==> config.mk <==
export PLATFORM = ihp-sg13g2
export DESIGN_NAME = vec_mem_stage
export DESIGN_NICKNAME = d
export VERILOG_FILES = /design/src/rtl/vec_mem_stage.sv
export SDC_FILE = /design/constraint.sdc
export NUM_CORES = 1
export LEC_CHECK = 0
export BUFFER_PORTS_ARGS = -buffer_cell sg13g2_buf_4
export CORE_MARGIN = 20
export CORE_UTILIZATION = 53
export CTS_BUF_LIST = sg13g2_buf_4 sg13g2_buf_8 sg13g2_buf_16
export DETAILED_ROUTE_END_ITERATION = 7
export GPL_ROUTABILITY_DRIVEN = 0
export HOLD_SLACK_MARGIN = 0.03
export MAX_ROUTING_LAYER = Metal4
export PLACE_DENSITY = 0.88
export REMOVE_ABC_BUFFERS = 1
export SLEW_MARGIN = 5
export SYNTH_ARGS = -nofsm -noshare
export SYNTH_HDL_FRONTEND = slang
export SYNTH_SLANG_ARGS = --single-unit
==> constraint.sdc <==
create_clock -name clk -period 1.45 [get_ports clk]
set_clock_uncertainty 0.05 [all_clocks]
set_input_delay 0.2175 -clock clk [delete_from_list [all_inputs] [get_ports clk]]
set_output_delay 0.2175 -clock clk [all_outputs]
set_load 0.005 [all_outputs]
==> src/rtl/vec_mem_stage.sv <==
// vec_mem_stage: memory stage behind the vec_cpu execute register.
// Sequences scalar and 64-bit vector loads/stores over a 32-bit word-addressed bus.
// Ports:
//   clk, reset (async, active-low)
//   start, mem_op[1:0], base_addr, st_scalar, st_vec   : latched op request
//   stride[7:0]                                         : beat address step (VEC_MEM_STRIDE_EN only)
//   mem_data                                            : memory read data, MEM_RD_LAT after cpu_addr
//   wr_enable, cpu_addr, cpu_data                       : memory bus
//   busy, mem_rdy                                       : status / one-cycle completion pulse
//   ld_scalar, ld_vec                                   : last scalar / vector load results
// Optional feature: define VEC_MEM_STRIDE_EN to add the stride input (otherwise stride is 1).
module vec_mem_stage #(
  parameter int unsigned ADDR_W     = 32,
  parameter int unsigned DATA_W     = 32,
  parameter int unsigned VEC_W      = 64,
  parameter int unsigned MEM_RD_LAT = 1
) (
  input  logic              clk,
  input  logic              reset,
  input  logic              start,
  input  logic [1:0]        mem_op,
  input  logic [ADDR_W-1:0] base_addr,
  input  logic [DATA_W-1:0] st_scalar,
  input  logic [VEC_W-1:0]  st_vec,
`ifdef VEC_MEM_STRIDE_EN
  input  logic [7:0]        stride,
`endif
  input  logic [DATA_W-1:0] mem_data,
  output logic              wr_enable,
  output logic [ADDR_W-1:0] cpu_addr,
  output logic [DATA_W-1:0] cpu_data,
  output logic              busy,
  output logic              mem_rdy,
  output logic [DATA_W-1:0] ld_scalar,
  output logic [VEC_W-1:0]  ld_vec
);

  localparam int unsigned BEATS  = VEC_W / DATA_W;
  localparam int unsigned BEAT_W = (BEATS > 1) ? $clog2(BEATS) : 1;
  localparam int unsigned LAT_W  = (MEM_RD_LAT > 1) ? $clog2(MEM_RD_LAT) : 1;

  typedef enum logic [1:0] {IDLE, ADDR, RDWAIT, DONE} state_t;

  state_t              state_q, state_d;
  logic [1:0]          op_q;
  logic [ADDR_W-1:0]   base_q;
  logic [DATA_W-1:0]   st_scalar_q;
  logic [VEC_W-1:0]    st_vec_q;
  logic [BEAT_W-1:0]   beat_q;
  logic [LAT_W-1:0]    wait_q;
  logic [DATA_W-1:0]   ld_scalar_q;
  logic [VEC_W-1:0]    ld_vec_q;
  logic [ADDR_W-1:0]   step;
  logic [ADDR_W-1:0]   beat_addr;
  logic                is_vec, is_store, last_beat, wait_done;

`ifdef VEC_MEM_STRIDE_EN
  logic [7:0]          stride_q;
  assign step = ADDR_W'(stride_q);
`else
  assign step = ADDR_W'(1);
`endif

  // mem_op: bit 1 selects vector, bit 0 selects store
  assign is_vec    = op_q[1];
  assign is_store  = op_q[0];
  assign last_beat = !is_vec || (beat_q == BEAT_W'(BEATS - 1));
  assign wait_done = (wait_q == LAT_W'(MEM_RD_LAT - 1));
  // Scalar ops always sit at beat 0, so the stride never affects them
  assign beat_addr = base_q + ADDR_W'(beat_q) * step;

  // State register
  always_ff @(posedge clk or negedge reset) begin
    if (!reset) state_q <= IDLE;
    else        state_q <= state_d;
  end

  // Next-state logic
  always_comb begin
    state_d = state_q;
    case (state_q)
      IDLE:    if (start) state_d = ADDR;
      ADDR:    if (!is_store)     state_d = RDWAIT;
               else if (last_beat) state_d = DONE;
      RDWAIT:  if (wait_done) state_d = last_beat ? DONE : ADDR;
      DONE:    state_d = IDLE;
      default: state_d = IDLE;
    endcase
  end

  // Output logic (Moore: depends on registered state only)
  always_comb begin
    wr_enable = 1'b0;
    cpu_addr  = '0;
    cpu_data  = '0;
    mem_rdy   = 1'b0;
    busy      = (state_q != IDLE);
    case (state_q)
      ADDR: begin
        cpu_addr = beat_addr;
        if (is_store) begin
          wr_enable = 1'b1;
          cpu_data  = is_vec ? st_vec_q[32'(beat_q) * DATA_W +: DATA_W] : st_scalar_q;
        end
      end
      RDWAIT:  cpu_addr = beat_addr;
      DONE:    mem_rdy  = 1'b1;
      default: ;
    endcase
  end

  assign ld_scalar = ld_scalar_q;
  assign ld_vec    = ld_vec_q;

  // Op latch, beat/wait counters and load result capture
  always_ff @(posedge clk or negedge reset) begin
    if (!reset) begin
      op_q        <= '0;
      base_q      <= '0;
      st_scalar_q <= '0;
      st_vec_q    <= '0;
      beat_q      <= '0;
      wait_q      <= '0;
      ld_scalar_q <= '0;
      ld_vec_q    <= '0;
`ifdef VEC_MEM_STRIDE_EN
      stride_q    <= '0;
`endif
    end else begin
      case (state_q)
        IDLE: if (start) begin
          op_q        <= mem_op;
          base_q      <= base_addr;
          st_scalar_q <= st_scalar;
          st_vec_q    <= st_vec;
          beat_q      <= '0;
          wait_q      <= '0;
`ifdef VEC_MEM_STRIDE_EN
          stride_q    <= stride;
`endif
        end
        ADDR: begin
          wait_q <= '0;
          if (is_store && !last_beat) beat_q <= beat_q + BEAT_W'(1);
        end
        RDWAIT: begin
          if (wait_done) begin
            wait_q <= '0;
            if (is_vec) ld_vec_q[32'(beat_q) * DATA_W +: DATA_W] <= mem_data;
            else        ld_scalar_q <= mem_data;
            if (!last_beat) beat_q <= beat_q + BEAT_W'(1);
          end else begin
            wait_q <= wait_q + LAT_W'(1);
          end
        end
        default: ;
      endcase
    end
  end

endmodule

Word-level counts from Yosys, hierarchy flattened
Cells that the tools add are included.
{"block": "totals", "regBits": 230, "latchBits": 0, "ramBits": 0, "mem_bits_ro": 0, "inputBits": 165, "out_inout_bits": 163, "word_cells": 61, "mem_count": 0}
{"block": "op_classes", "n_addsub": 4, "multipliers": 0, "div_mod_pow": 0, "magnitude_cmp": 0, "n_eq_ne": 8, "shifts": 3, "n_mux": 21, "bitwise_logic": 2, "reduce_logical": 14}
{"op": "$mux W32", "n": 4}
{"op": "$bwmux W64", "n": 1}
{"op": "$shift A32 B34 Y64 const A", "n": 1}
{"op": "$shiftx A32 B34 Y64", "n": 1}
{"op": "$shiftx A64 B7 Y32", "n": 1}
{"op": "$neg A6 Y34", "n": 1}
{"op": "$add A32 B1 Y32", "n": 1}
{"op": "$mux W2", "n": 5}
{"op": "$reduce_and A3 Y1", "n": 3}
{"op": "$mux W1", "n": 8}
{"op": "$ne A2 B2 Y1 const B", "n": 4}
{"op": "$pmux W2 S4", "n": 1}
{"op": "$pmux W1 S3", "n": 2}
{"op": "$reduce_and A5 Y1", "n": 1}
{"op": "$eq A2 B2 Y1 const B", "n": 2}
{"op": "$reduce_and A2 Y1", "n": 2}
{"op": "$ne A3 B3 Y1 const B", "n": 1}
{"op": "$reduce_bool A3 Y1", "n": 1}
{"op": "$add A1 B1 Y1 const B", "n": 2}
{"op": "$eq A2 B1 Y1 const B", "n": 1}
{"op": "$logic_not A1 Y1", "n": 2}
{"op": "$logic_not A2 Y1", "n": 1}
{"op": "$not A1 Y1", "n": 2}
{"op": "$reduce_bool A2 Y1", "n": 1}
{"op": "other kinds (3)", "n": 3}

Longest topological paths before layout
Gate-level depths: netlist of run 1.
{"block": "logic_depth", "depth_word": 6, "ltp_mapped": 7, "depth_no_buf": 5}

Least setup slack after synthesis of run 1
OpenSTA, ideal clock, no wires.
{"block": "synth_path", "path_type": "flip-flop to output port", "startpoint": "reg base_q[0]", "endpoint": "out cpu_addr[31]", "t_arrival_ns": 1.032, "t_required_ns": 1.183, "slack_ns": 0.151, "path_stages_with_launch": 8, "path_buffers": 3, "path_cell_list": "dfrbpq_1 -> buf_8 -> nand4_1 -> buf_4 -> or4_1 -> buf_8 -> nor3_2 -> mux2_1"}
{"block": "synth_between", "elab_chain_cells": 2}
{"element": "start, declared", "line_no": "46", "source": "logic [ADDR_W-1:0] base_q;"}
{"element": "start signal, assigned", "line_no": "133", "source": "base_q <= base_addr;"}
{"element": "$add A32 B1 Y32", "line_no": "70", "source": "assign beat_addr = base_q + ADDR_W'(beat_q) * step;"}
{"element": "$mux W32", "line_no": "98", "source": "case (state_q)"}
{"element": "end, declared", "line_no": "30", "source": "output logic [ADDR_W-1:0] cpu_addr,"}
No other way between the ends.

Worst setup path in the final report of run 1
{"block": "layout_path", "startpoint": "reg base_q[17]", "endpoint": "out cpu_addr[28]"}
The elaborated chain is that of the path after synthesis.

==> results of run 1 <==
how the worst max path moves through the flow:
stage | startpoint | end | slack (ns) | cells past startpoint
global placement | beat_q$_DFFE_PN0P_ | cpu_addr[27] | 0.06 | 6
global route | base_q[0]$_DFFE_PN0P_ | cpu_addr[16] | -0.32 | 7
detailed placement | state_q[0]$_DFFE_PN0P_ | st_vec_q[19]$_DFFE_PN0P_ | -0.05 | 6
floorplan | state_q[1]$_DFFE_PN0P_ | base_q[9]$_DFFE_PN0P_ | -1.46 | 3
finish | base_q[17]$_DFFE_PN0P_ | cpu_addr[28] | -0.23 | 6
CTS | base_q[7]$_DFFE_PN0P_ | cpu_addr[28] | -0.22 | 6
synth_stat cells (all sizes together):
cell	instances
nand4	10
a21oi	37
mux2	272
nand3	5
nor2b	48
nand2b	1
o21ai	8
a22oi	1
and2	4
or4	1
nor2	62
buf	65
nand2	12
xnor2	9
or3	6
inv	11
nor3	17
nor4	3
xor2	5
and3	2
and4	2
dfrbpq	229
or2	5
cell families (layout without fill, tap and decap cells):
family                    count (synthesis)  after routing  share of synthesized area
AOI/OAI and AO/OA                        46             46                     0.0221
xor gates and xnor gates                 14             14                     0.0106
buffers and inverters                    76            580                     0.0435
DFF                                     229            229                      0.583
muxes                                   272            272                      0.256
and+or+nand+nor                         178            178                     0.0847
cell usage in the layout, fill, tap and decap left out, types with 4 or more instances in the layout:
master / instances
xor2_1: 5
nand2_2: 4
xnor2_1: 9
or3_1: 5
nor2b_2: 5
and2_1: 4
o21ai_1: 8
buf_16: 38
nor2_1: 38
nand3_1: 5
nand2_1: 8
buf_4: 331
nor3_2: 17
mux2_1: 271
nand4_1: 10
a21oi_1: 29
dfrbpq_2: 15
nor2b_1: 43
buf_2: 40
nor2_2: 24
dfrbpq_1: 214
inv_1: 11
buf_1: 120
buf_8: 40
a21oi_2: 8
routing by layer:
layer / track usage / wire, um / vias up
Metal1: - / - / 4042
Metal2: 0.276 / 24900 / 3869
Metal3: 0.195 / 22700 / 94
Metal4: 0.00163 / 690 / 0
Metal5: - / 0 / -
registers in the layout, summed over array words and instances, names as in the netlist:
register,cells
ld_vec,64
st_vec_q,64
base_q,32
ld_scalar,32
st_scalar_q,32
op_q,2
state_q,2
beat_q,1
cell type report:
class	instances	share of cell area
Multi-Input combinational cell	510	0.271
Clock buffer	42	0.0615
Sequential cell	229	0.410
Timing Repair Buffer	527	0.256
Inverter	11	0.00218
worst max-delay path, delay by kind of cell, from the launching register on:
kind                   cells  cell delay, ns
multiplexers               1            0.19
AND/OR/NAND/NOR            3            0.52
flip-flops                 1            0.21
buffers and inverters      2            0.20
through the flow:
stage	hold WS, ns	instances	total power [mW]
after floorplan	0.248	750	19.3
after global placement	0.257	1233	23.5
after global routing	0.0429	1319	32.1
after CTS	0.0510	1302	30.2
after detailed placement	0.257	1237	23.9
final	0.0729	1319	30.8
power by group:
part / switching [mW] / internal (mW) / total [mW]
combinational: 4.12 / 6.81 / 10.9
clock: 1.87 / 3.70 / 5.57
sequential: 1.37 / 13.0 / 14.3
total: 7.36 / 23.5 / 30.8
what timing repair did:
item | 4_1_cts | 5_1_grt
gates resized for setup | 83 | 71
setup buffers | 25 | 20
pin swaps | 33 | 21
setup endpoints to repair | 86 | 89
==> summary.log, run 1 <==
[floorplan] I/O pin count 328
[min_path] kind of path behind the tightest hold check primary input to flip-flop
[global_route] initial antenna violation count 0
[worst_setup_path] Required @ worst endpoint 1.18 ns
[routing] DRC violations left 0
[run] number of max-capacitance violations reported 0
[timing] aggregate negative setup slack -5.00 ns
[floorplan] number of well taps 0
[min_path] number of cells on the worst hold path 2
[cts] maximum root-to-sink buffer count 3
[routing] via-per-instance ratio 6.07
[timing] max-fanout violation count 0
[timing] Final min period 1.68 ns
[worst_setup_path] crit path launch type flip-flop
[timing] worst setup margin -0.226 ns
[timing] number of endpoints failing setup at the final stage 34
[finish] Final Instance Area 27400 um2
[logic_synthesis] top-area cell type share of the netlist area 0.583
[finish] proportion of layout cells with a drive suffix above 1 0.402
[worst_setup_path] Most Frequent Cell on Critical Path buf_8
[global_route] pin count of the biggest net entering global routing 9
[floorplan] DIE HEIGHT 231 um
[cts] CTS tree done
[routing] violation count after the first detailed-routing iteration 417
[worst_setup_path] worst r2r src state_q[0]$_DFFE_PN0P_
[worst_setup_path] register-to-register path setup slack 0.11 ns
[cts] CTS Root Buffer Type buf_8
[timing] Slew Limit Headroom 0.901
[power] power density over cell area 1120 nW/um2
[cts] number of buffers inserted by hold repair at cts 0
[routing] number of nets with antenna violations after detailed routing 0
[timing] achievable clock frequency 597 MHz
[timing] unrepaired setup endpoints after global routing yes
[place] post-detailed-placement half-perimeter wirelength 36100 um
[finish] count of antenna diodes in the layout 0
[finish] register cell area after layout 11200 um2
[logic_synthesis] leading cell types by total area after synthesis dfrbpq_1 58%, mux2_1 26%, nor2_1 2.3%
[floorplan] die area 53200 um2
[cts] clock-pin slew on the worst setup and hold paths 0.03 ns
[finish] number of inserted filler cells in the final layout 1227
[place] port bufs 327
[min_path] worst-case hold path end point base_q[13]$_DFFE_PN0P_
[logic_synthesis] Synth warnings 1
[place] placement-stage cell area 24600 um2
[global_route] global-route wire length before repair 70800 um
[timing] actual transition at the worst max-transition pin 0.249 ns
[power] Pleak 788 nW
[worst_setup_path] cell-by-cell listing of the critical path nand4_1, or4_1, buf_8, nor3_2, mux2_1, buf_8
[routing] vias post-DR 8005
[place] minimum setup slack after placement -0.0547 ns
[routing] Detailed Routing Iterations Pass 1 5
[status] violated checks negative setup slack
[worst_setup_path] Crit Reg-Reg Endpoint ld_vec[18]$_DFFE_PN0P_
[worst_setup_path] worst reg2reg path depth 7
[cts] CTS H-tree lvls 3
[finish] Multi-input gate area 7440 um2
[cts] clock latency on the worst-skew pair 0.28 ns
[min_path] launch instance of the worst min-delay path base_addr[13]
[worst_setup_path] Max stage delay on crit path 0.29 ns
[logic_synthesis] sequential fraction of the synthesis area 0.583
[power] largest voltage drop on the vdd net 0.0128 V
[floorplan] Die X-Extent 231 um
[logic_synthesis] Synth area leader dfrbpq_1
[global_route] number of global-route vias before repair 8760
[worst_setup_path] cell with the biggest individual delay on the critical path or4_1
[timing] portion of the clock cycle consumed by the worst path in the final layout 1.16
[finish] post-layout utilization of the core 0.780
[global_route] aggregate global-route resource usage 0.161
[logic_synthesis] Cell Area, Synth 19300 um2
[cts] number of buffers created by CTS 38
[floorplan] Starting Density 0.547
[logic_synthesis] unique cell type count in the Yosys netlist 33
[timing] Max Transition Viols Final 0
[worst_setup_path] Crit Path Category flip-flop to primary output
[finish] count of nets after finishing 1482
[worst_setup_path] arrival time of the worst setup path 1.41 ns
[worst_setup_path] Setup crit end kind primary output
[routing] Final Routed Wirelength 48400 um
[floorplan] Core Region 35200 um2
[worst_setup_path] Worst Path Max Fanout 8
[timing] Hold Violations, Final 0
[floorplan] Core Rows 49
[logic_synthesis] number of synthesized register bits 229
[cts] clk sinks 229
[global_route] grt total ovfl 0
[logic_synthesis] Avg Cell Area, Syn 23.6 um2
[finish] Layout Area Growth over Synthesis 42.6%
[status] outcome finished, violations left
[logic_synthesis] synthesized netlist cell count 815
[routing] wire length per cell after detailed routing 36.7 um
(Power assumes the default switching activity.)
==> run 2: changes to the inputs <==
==> constraint.sdc (replaced) <==
create_clock -name clk -period 1.45 [get_ports clk]
set_clock_uncertainty 0.05 [all_clocks]
set_input_delay 0.2175 -clock clk [delete_from_list [all_inputs] [get_ports clk]]
set_output_delay 0.2175 -clock clk [all_outputs]
set_load 0.02 [all_outputs]
==> run 2 against run 1 <==
Effect of this change:
- the run still ends with negative setup slack unresolved
- clock power is essentially flat
- hold slack got worse by 0.0048 ns
- maximum frequency down 0.52%
- critical path depth increased by 1
- routed wire length shrank 1.7%
- sequential share of layout area is 0.21 points lower
- utilization increased by 0.30 points
- power is 3.9% higher
- non-clock buffer count fell by 29
- first-iteration DRC count decreased by 22%
- final area up 0.39%
- critical path type unchanged
- largest power group unchanged
==> summary.log, run 2 (synthesis results as in run 1) <==
[finish] most frequent cells in the layout 306 x buf_4, 271 x mux2_1, 222 x dfrbpq_1
[timing] Final min period 1.68 ns
[timing] Hold Violations, Final 0
[cts] CTS H-tree lvls 3
[cts] number of buffers created by CTS 38
[timing] actual transition at the worst max-transition pin 0.280 ns
[global_route] initial antenna violation count 0
[worst_setup_path] Setup crit end kind primary output
[cts] CTS tree done
[floorplan] Core Rows 49
[cts] number of buffers inserted by hold repair at cts 0
[global_route] number of global-route vias before repair 8354
[run] number of max-capacitance violations reported 0
[cts] CTS Root Buffer Type buf_8
[timing] aggregate negative setup slack -5.47 ns
[timing] portion of the clock cycle consumed by the worst path in the final layout 1.16
[floorplan] Die X-Extent 231 um
[cts] clock-pin slew on the worst setup and hold paths 0.03 ns
[global_route] aggregate global-route resource usage 0.153
[power] relative contribution of sequential cells to total power 0.446
[timing] unrepaired setup endpoints after global routing yes
[routing] number of nets with antenna violations after detailed routing 0
[floorplan] I/O pin count 328
[power] Pleak 808 nW
[finish] Layout Area Growth over Synthesis 43.1%
[floorplan] number of well taps 0
[routing] via-per-instance ratio 6.05
[timing] Max Transition Viols Final 0
[global_route] grt total ovfl 0
[routing] violation count after the first detailed-routing iteration 325
[routing] wire length per cell after detailed routing 36.8 um
[status] outcome finished, violations left
[floorplan] die area 53200 um2
[power] net switching power of the design 8.49 mW
[cts] clock latency on the worst-skew pair 0.29 ns
[power] clock network fraction of total power 0.173
[finish] post-layout utilization of the core 0.783
[min_path] kind of path behind the tightest hold check primary input to flip-flop
[status] violated checks negative setup slack
[power] design internal power 23.6 mW
[worst_setup_path] arrival time of the worst setup path 1.42 ns
[global_route] pin count of the biggest net entering global routing 9
[cts] clk sinks 229
[floorplan] Core Region 35200 um2
[floorplan] DIE HEIGHT 231 um
[power] combinational share of power 0.380
[timing] number of endpoints failing setup at the final stage 54
[routing] vias post-DR 7810
[finish] proportion of layout cells with a drive suffix above 1 0.414
[finish] count of nets after finishing 1453
[timing] worst setup margin -0.235 ns
[routing] Final Routed Wirelength 47500 um
[routing] Detailed Routing Iterations Pass 1 4
[worst_setup_path] Crit Path Category flip-flop to primary output
[global_route] global-route wire length before repair 67200 um
[finish] count of antenna diodes in the layout 0
[place] post-detailed-placement half-perimeter wirelength 35600 um
[routing] DRC violations left 0
[finish] number of inserted filler cells in the final layout 1146
[power] largest voltage drop on the vdd net 0.0271 V
[place] port bufs 327
[power] switch share 0.265
[finish] commonest non-fill, non-tap cell in the layout buf_4
[worst_setup_path] Required @ worst endpoint 1.18 ns
[power] power density over cell area 1160 nW/um2
[worst_setup_path] crit path launch type flip-flop
[timing] achievable clock frequency 593 MHz
[floorplan] Starting Density 0.547
[timing] max-fanout violation count 0
[cts] maximum root-to-sink buffer count 3
[timing] Slew Limit Headroom 0.888
[worst_setup_path] Worst Path Max Fanout 6
run 2: changes by cell type in the layout (fill, tap and decap cells not counted), sizes merged:
cell  before  now
buf      569  540
run 2: worst max-delay path, cell delays in order (launching register included):
cell and delay (ns):
dfrbpq_2 0.20, nand4_1 0.16, buf_2 0.15, or2_2 0.19
buf_1 0.10, o21ai_1 0.14, a21oi_2 0.10, buf_8 0.10
run 2: final cells by class:
| cell class | count | area, um2 | share of cell area |
|---|---|---|---|
| repair buffers | 498 | 7100 | 0.258 |
| clock buffers | 42 | 1690 | 0.0612 |
| multi-input cells | 510 | 7480 | 0.271 |
| flip-flops and latches | 229 | 11200 | 0.408 |
| inverters | 11 | 59.9 | 0.00217 |
run 2: stage by stage:
stage	hold WS (ns)	setup WS, ns	instances	area, um2	power, mW
2_1_floorplan	0.248	-1.53	750	18500	20.5
6_report	0.0681	-0.235	1290	27600	32.1
4_1_cts	0.0526	-0.214	1272	26400	30.8
3_5_place_dp	0.257	-0.0436	1222	24500	25.0
5_1_grt	0.0431	-0.328	1290	27600	33.3
3_3_place_gp	0.256	0.00355	1222	24500	24.7
run 2: what timing repair did:
item | in CTS | in global routing
pin swaps | 19 | 47
endpoints found under the setup margin | 64 | 67
resized for setup | 38 | 141
setup buffers | 8 | 18
run 2: final timing paths:
check | start | end | slack (ns) | cells past startpoint
max in group asynchronous | reset | base_q[0]$_DFFE_PN0P_ | 0.65 | 3
worst max register to register | state_q[0]$_DFFE_PN0P_ | st_vec_q[57]$_DFFE_PN0P_ | 0.09 | 6
worst min register to register | st_scalar_q[9]$_DFFE_PN0P_ | st_scalar_q[9]$_DFFE_PN0P_ | 0.26 | 1
min in group asynchronous | reset | ld_vec[1]$_DFFE_PN0P_ | 0.27 | 2
worst max-delay path | beat_q$_DFFE_PN0P_ | cpu_addr[12] | -0.23 | 7
worst min-delay path | st_vec[56] | st_vec_q[56]$_DFFE_PN0P_ | 0.07 | 2
run 2: power groups by stage:
| stage | clock network, mW | logic, mW | registers (mW) |
|---|---|---|---|
| 4_1_cts | 5.58 | 11.0 | 14.3 |
| 3_5_place_dp | 0 | 10.7 | 14.3 |
| 2_1_floorplan | 0 | 5.72 | 14.8 |
| 5_1_grt | 5.81 | 12.9 | 14.6 |
| 6_report | 5.56 | 12.2 | 14.3 |
| 3_3_place_gp | 0 | 10.5 | 14.2 |
run 2: metal layers:
| layer | vias up | routed length, um | track usage |
|---|---|---|---|
| Metal5 | - | 0 | - |
| Metal4 | 0 | 819 | 0.000814 |
| Metal3 | 127 | 22400 | 0.190 |
| Metal2 | 3715 | 24300 | 0.259 |
| Metal1 | 3968 | - | - |
==> run 3: changes to the inputs <==
==> constraint.sdc (replaced) <==
create_clock -name clk -period 1.8 [get_ports clk]
set_clock_uncertainty 0.05 [all_clocks]
set_input_delay 0.27 -clock clk [delete_from_list [all_inputs] [get_ports clk]]
set_output_delay 0.27 -clock clk [all_outputs]
set_load 0.02 [all_outputs]
==> run 3 against run 2 <==
Effect of this change:
- combinational power fell by 29%
- hold slack better by 0.051 ns
- global-route usage decreased by 0.12 points
- sequential power shrank 19%
- flip-flop and latch count is the same
- die area did not move
- clock power down 19%
- power shrank 23%
- critical endpoint is now cpu_addr[28]
- the run still ends with negative setup slack unresolved
- final area fell by 4.8%
- critical path type unchanged
==> summary.log, run 3 (synthesis results as in run 1) <==
[timing] achievable clock frequency 554 MHz
[cts] CTS tree done
[worst_setup_path] Worst Path Max Fanout 6
[timing] Max Transition Viols Final 0
[cts] CTS H-tree lvls 3
[worst_setup_path] Max stage delay on crit path 0.29 ns
[floorplan] Starting Density 0.547
[floorplan] Core Rows 49
[finish] most frequent cells in the layout 334 x buf_4, 271 x mux2_1, 210 x dfrbpq_1
[cts] maximum root-to-sink buffer count 3
[global_route] global-route wire length before repair 66800 um
[routing] Detailed Routing Iterations Pass 1 4
[power] largest voltage drop on the vdd net 0.0159 V
[cts] number of buffers created by CTS 38
[status] outcome finished, violations left
[finish] Layout Area Growth over Synthesis 36.3%
[timing] portion of the clock cycle consumed by the worst path in the final layout 1.00
[min_path] number of cells on the worst hold path 2
[floorplan] Die X-Extent 231 um
[finish] proportion of layout cells with a drive suffix above 1 0.358
[routing] DRC violations left 0
[routing] vias post-DR 7578
[status] violated checks negative setup slack
[min_path] kind of path behind the tightest hold check primary input to flip-flop
[global_route] number of global-route vias before repair 8265
[timing] max-fanout violation count 0
[cts] CTS Root Buffer Type buf_8
[timing] actual transition at the worst max-transition pin 0.265 ns
[routing] sum of routed wire segments on Metal2 22700 um
[timing] final-layout worst hold slack 0.119 ns
[power] power density over cell area 942 nW/um2
[routing] via-per-instance ratio 6.00
[worst_setup_path] Setup crit end kind primary output
[worst_setup_path] cell with the biggest individual delay on the critical path or3_2
[floorplan] die area 53200 um2
[routing] Final Routed Wirelength 45400 um
[power] Pleak 839 nW
[routing] top sig layer Metal4
[timing] Hold Violations, Final 0
[global_route] aggregate global-route resource usage 0.152
[routing] Metal4 wire length 735 um
[timing] worst setup margin -0.00507 ns
[routing] number of nets with antenna violations after detailed routing 0
[min_path] worst-case hold path end point st_vec_q[21]$_DFFE_PN0P_
[global_route] grt total ovfl 0
[floorplan] DIE HEIGHT 231 um
[routing] wire length per cell after detailed routing 35.9 um
[run] number of max-capacitance violations reported 0
[finish] commonest non-fill, non-tap cell in the layout buf_4
[timing] number of endpoints failing setup at the final stage 1
[worst_setup_path] crit path launch type flip-flop
[timing] Slew Limit Headroom 0.894
[floorplan] number of well taps 0
[place] post-detailed-placement half-perimeter wirelength 35300 um
[global_route] pin count of the biggest net entering global routing 9
[worst_setup_path] Crit Path Category flip-flop to primary output
[worst_setup_path] Crit Reg-Reg Endpoint base_q[26]$_DFFE_PN0P_
[worst_setup_path] arrival time of the worst setup path 1.49 ns
[min_path] launch instance of the worst min-delay path st_vec[21]
[global_route] initial antenna violation count 0
[timing] aggregate negative setup slack -0.00507 ns
[floorplan] I/O pin count 328
[cts] clock latency on the worst-skew pair 0.29 ns
[floorplan] Core Region 35200 um2
[worst_setup_path] register-to-register path setup slack 0.28 ns
[finish] count of antenna diodes in the layout 0
[routing] violation count after the first detailed-routing iteration 394
[finish] Final Instance Area 26200 um2
[worst_setup_path] Required @ worst endpoint 1.48 ns
[worst_setup_path] worst r2r src state_q[1]$_DFFE_PN0P_
[routing] total Metal3 wirelength after detailed routing 21900 um
[cts] clock-pin slew on the worst setup and hold paths 0.03 ns
[cts] clk sinks 229
[finish] count of nets after finishing 1427
[worst_setup_path] cell-by-cell listing of the critical path nand4_1, or3_2, buf_8, nor3_2, mux2_1, buf_4
[place] placement-stage cell area 24200 um2
[timing] unrepaired setup endpoints after global routing yes
[timing] Final min period 1.81 ns
[place] port bufs 327
[worst_setup_path] worst reg2reg path depth 7
-- run 3: cell types whose count changed in the layout (fill, tap and decap cells not counted), sizes merged --
cell | before | now
buf | 540 | 514
-- run 3: layer usage --
metal | global-route usage | vias up
Metal4 | 0.000895 | 0
Metal2 | 0.257 | 3569
Metal3 | 0.189 | 105
Metal1 | - | 3904
Metal5 | - | -
-- run 3: stage by stage --
step / setup WS (ns) / power, mW / utilization / cells
floorplan: -1.18 / 16.5 / - / 750
global placement: 0.246 / 19.7 / 0.687 / 1195
detailed placement: 0.135 / 19.9 / 0.687 / 1195
CTS: 0.00139 / 24.6 / 0.737 / 1243
global route: -0.0892 / 25.7 / 0.745 / 1264
finish: -0.00507 / 24.7 / 0.745 / 1264
-- run 3: cell type report --
cell class / instances / area [um2]
fillers: 1320 / 8960
repair buffers: 472 / 6000
multi-input cells: 510 / 7240
clock buffers: 42 / 1690
flip-flops and latches: 229 / 11300
inverters: 11 / 59.9
-- run 3: critical path: cells and delay by family (launching register included) --
kind                   cells  cell delay, ns
buffers and inverters      2            0.21
flip-flops                 1            0.21
multiplexers               1            0.19
AND/OR/NAND/NOR            3            0.59
-- run 3: where the power goes --
group	total [mW]	switching, mW	internal [mW]
Clock	4.48	1.50	2.98
Sequential	11.6	1.14	10.5
Combinational	8.62	3.79	4.83
Total	24.7	6.43	18.3
-- run 3: worst max path at each step --
stage | from | end | slack [ns] | cells past startpoint
after floorplan | state_q[1]$_DFFE_PN0P_ | base_q[9]$_DFFE_PN0P_ | -1.18 | 3
after global placement | base_q[0]$_DFFE_PN0P_ | cpu_addr[30] | 0.25 | 6
after detailed placement | base_q[0]$_DFFE_PN0P_ | cpu_addr[28] | 0.13 | 6
after CTS | beat_q$_DFFE_PN0P_ | cpu_data[23] | 0.001 | 7
after global routing | base_q[7]$_DFFE_PN0P_ | cpu_addr[28] | -0.09 | 6
final | base_q[10]$_DFFE_PN0P_ | cpu_addr[28] | -0.005 | 6
-- run 3: what timing repair did --
item / 4_1_cts / 5_1_grt
gates resized for setup: 7 / 39
hold buffers: 0 / 0
setup buffers: 6 / 21
endpoints found under the setup margin: 35 / 50
pin swaps: 5 / 9
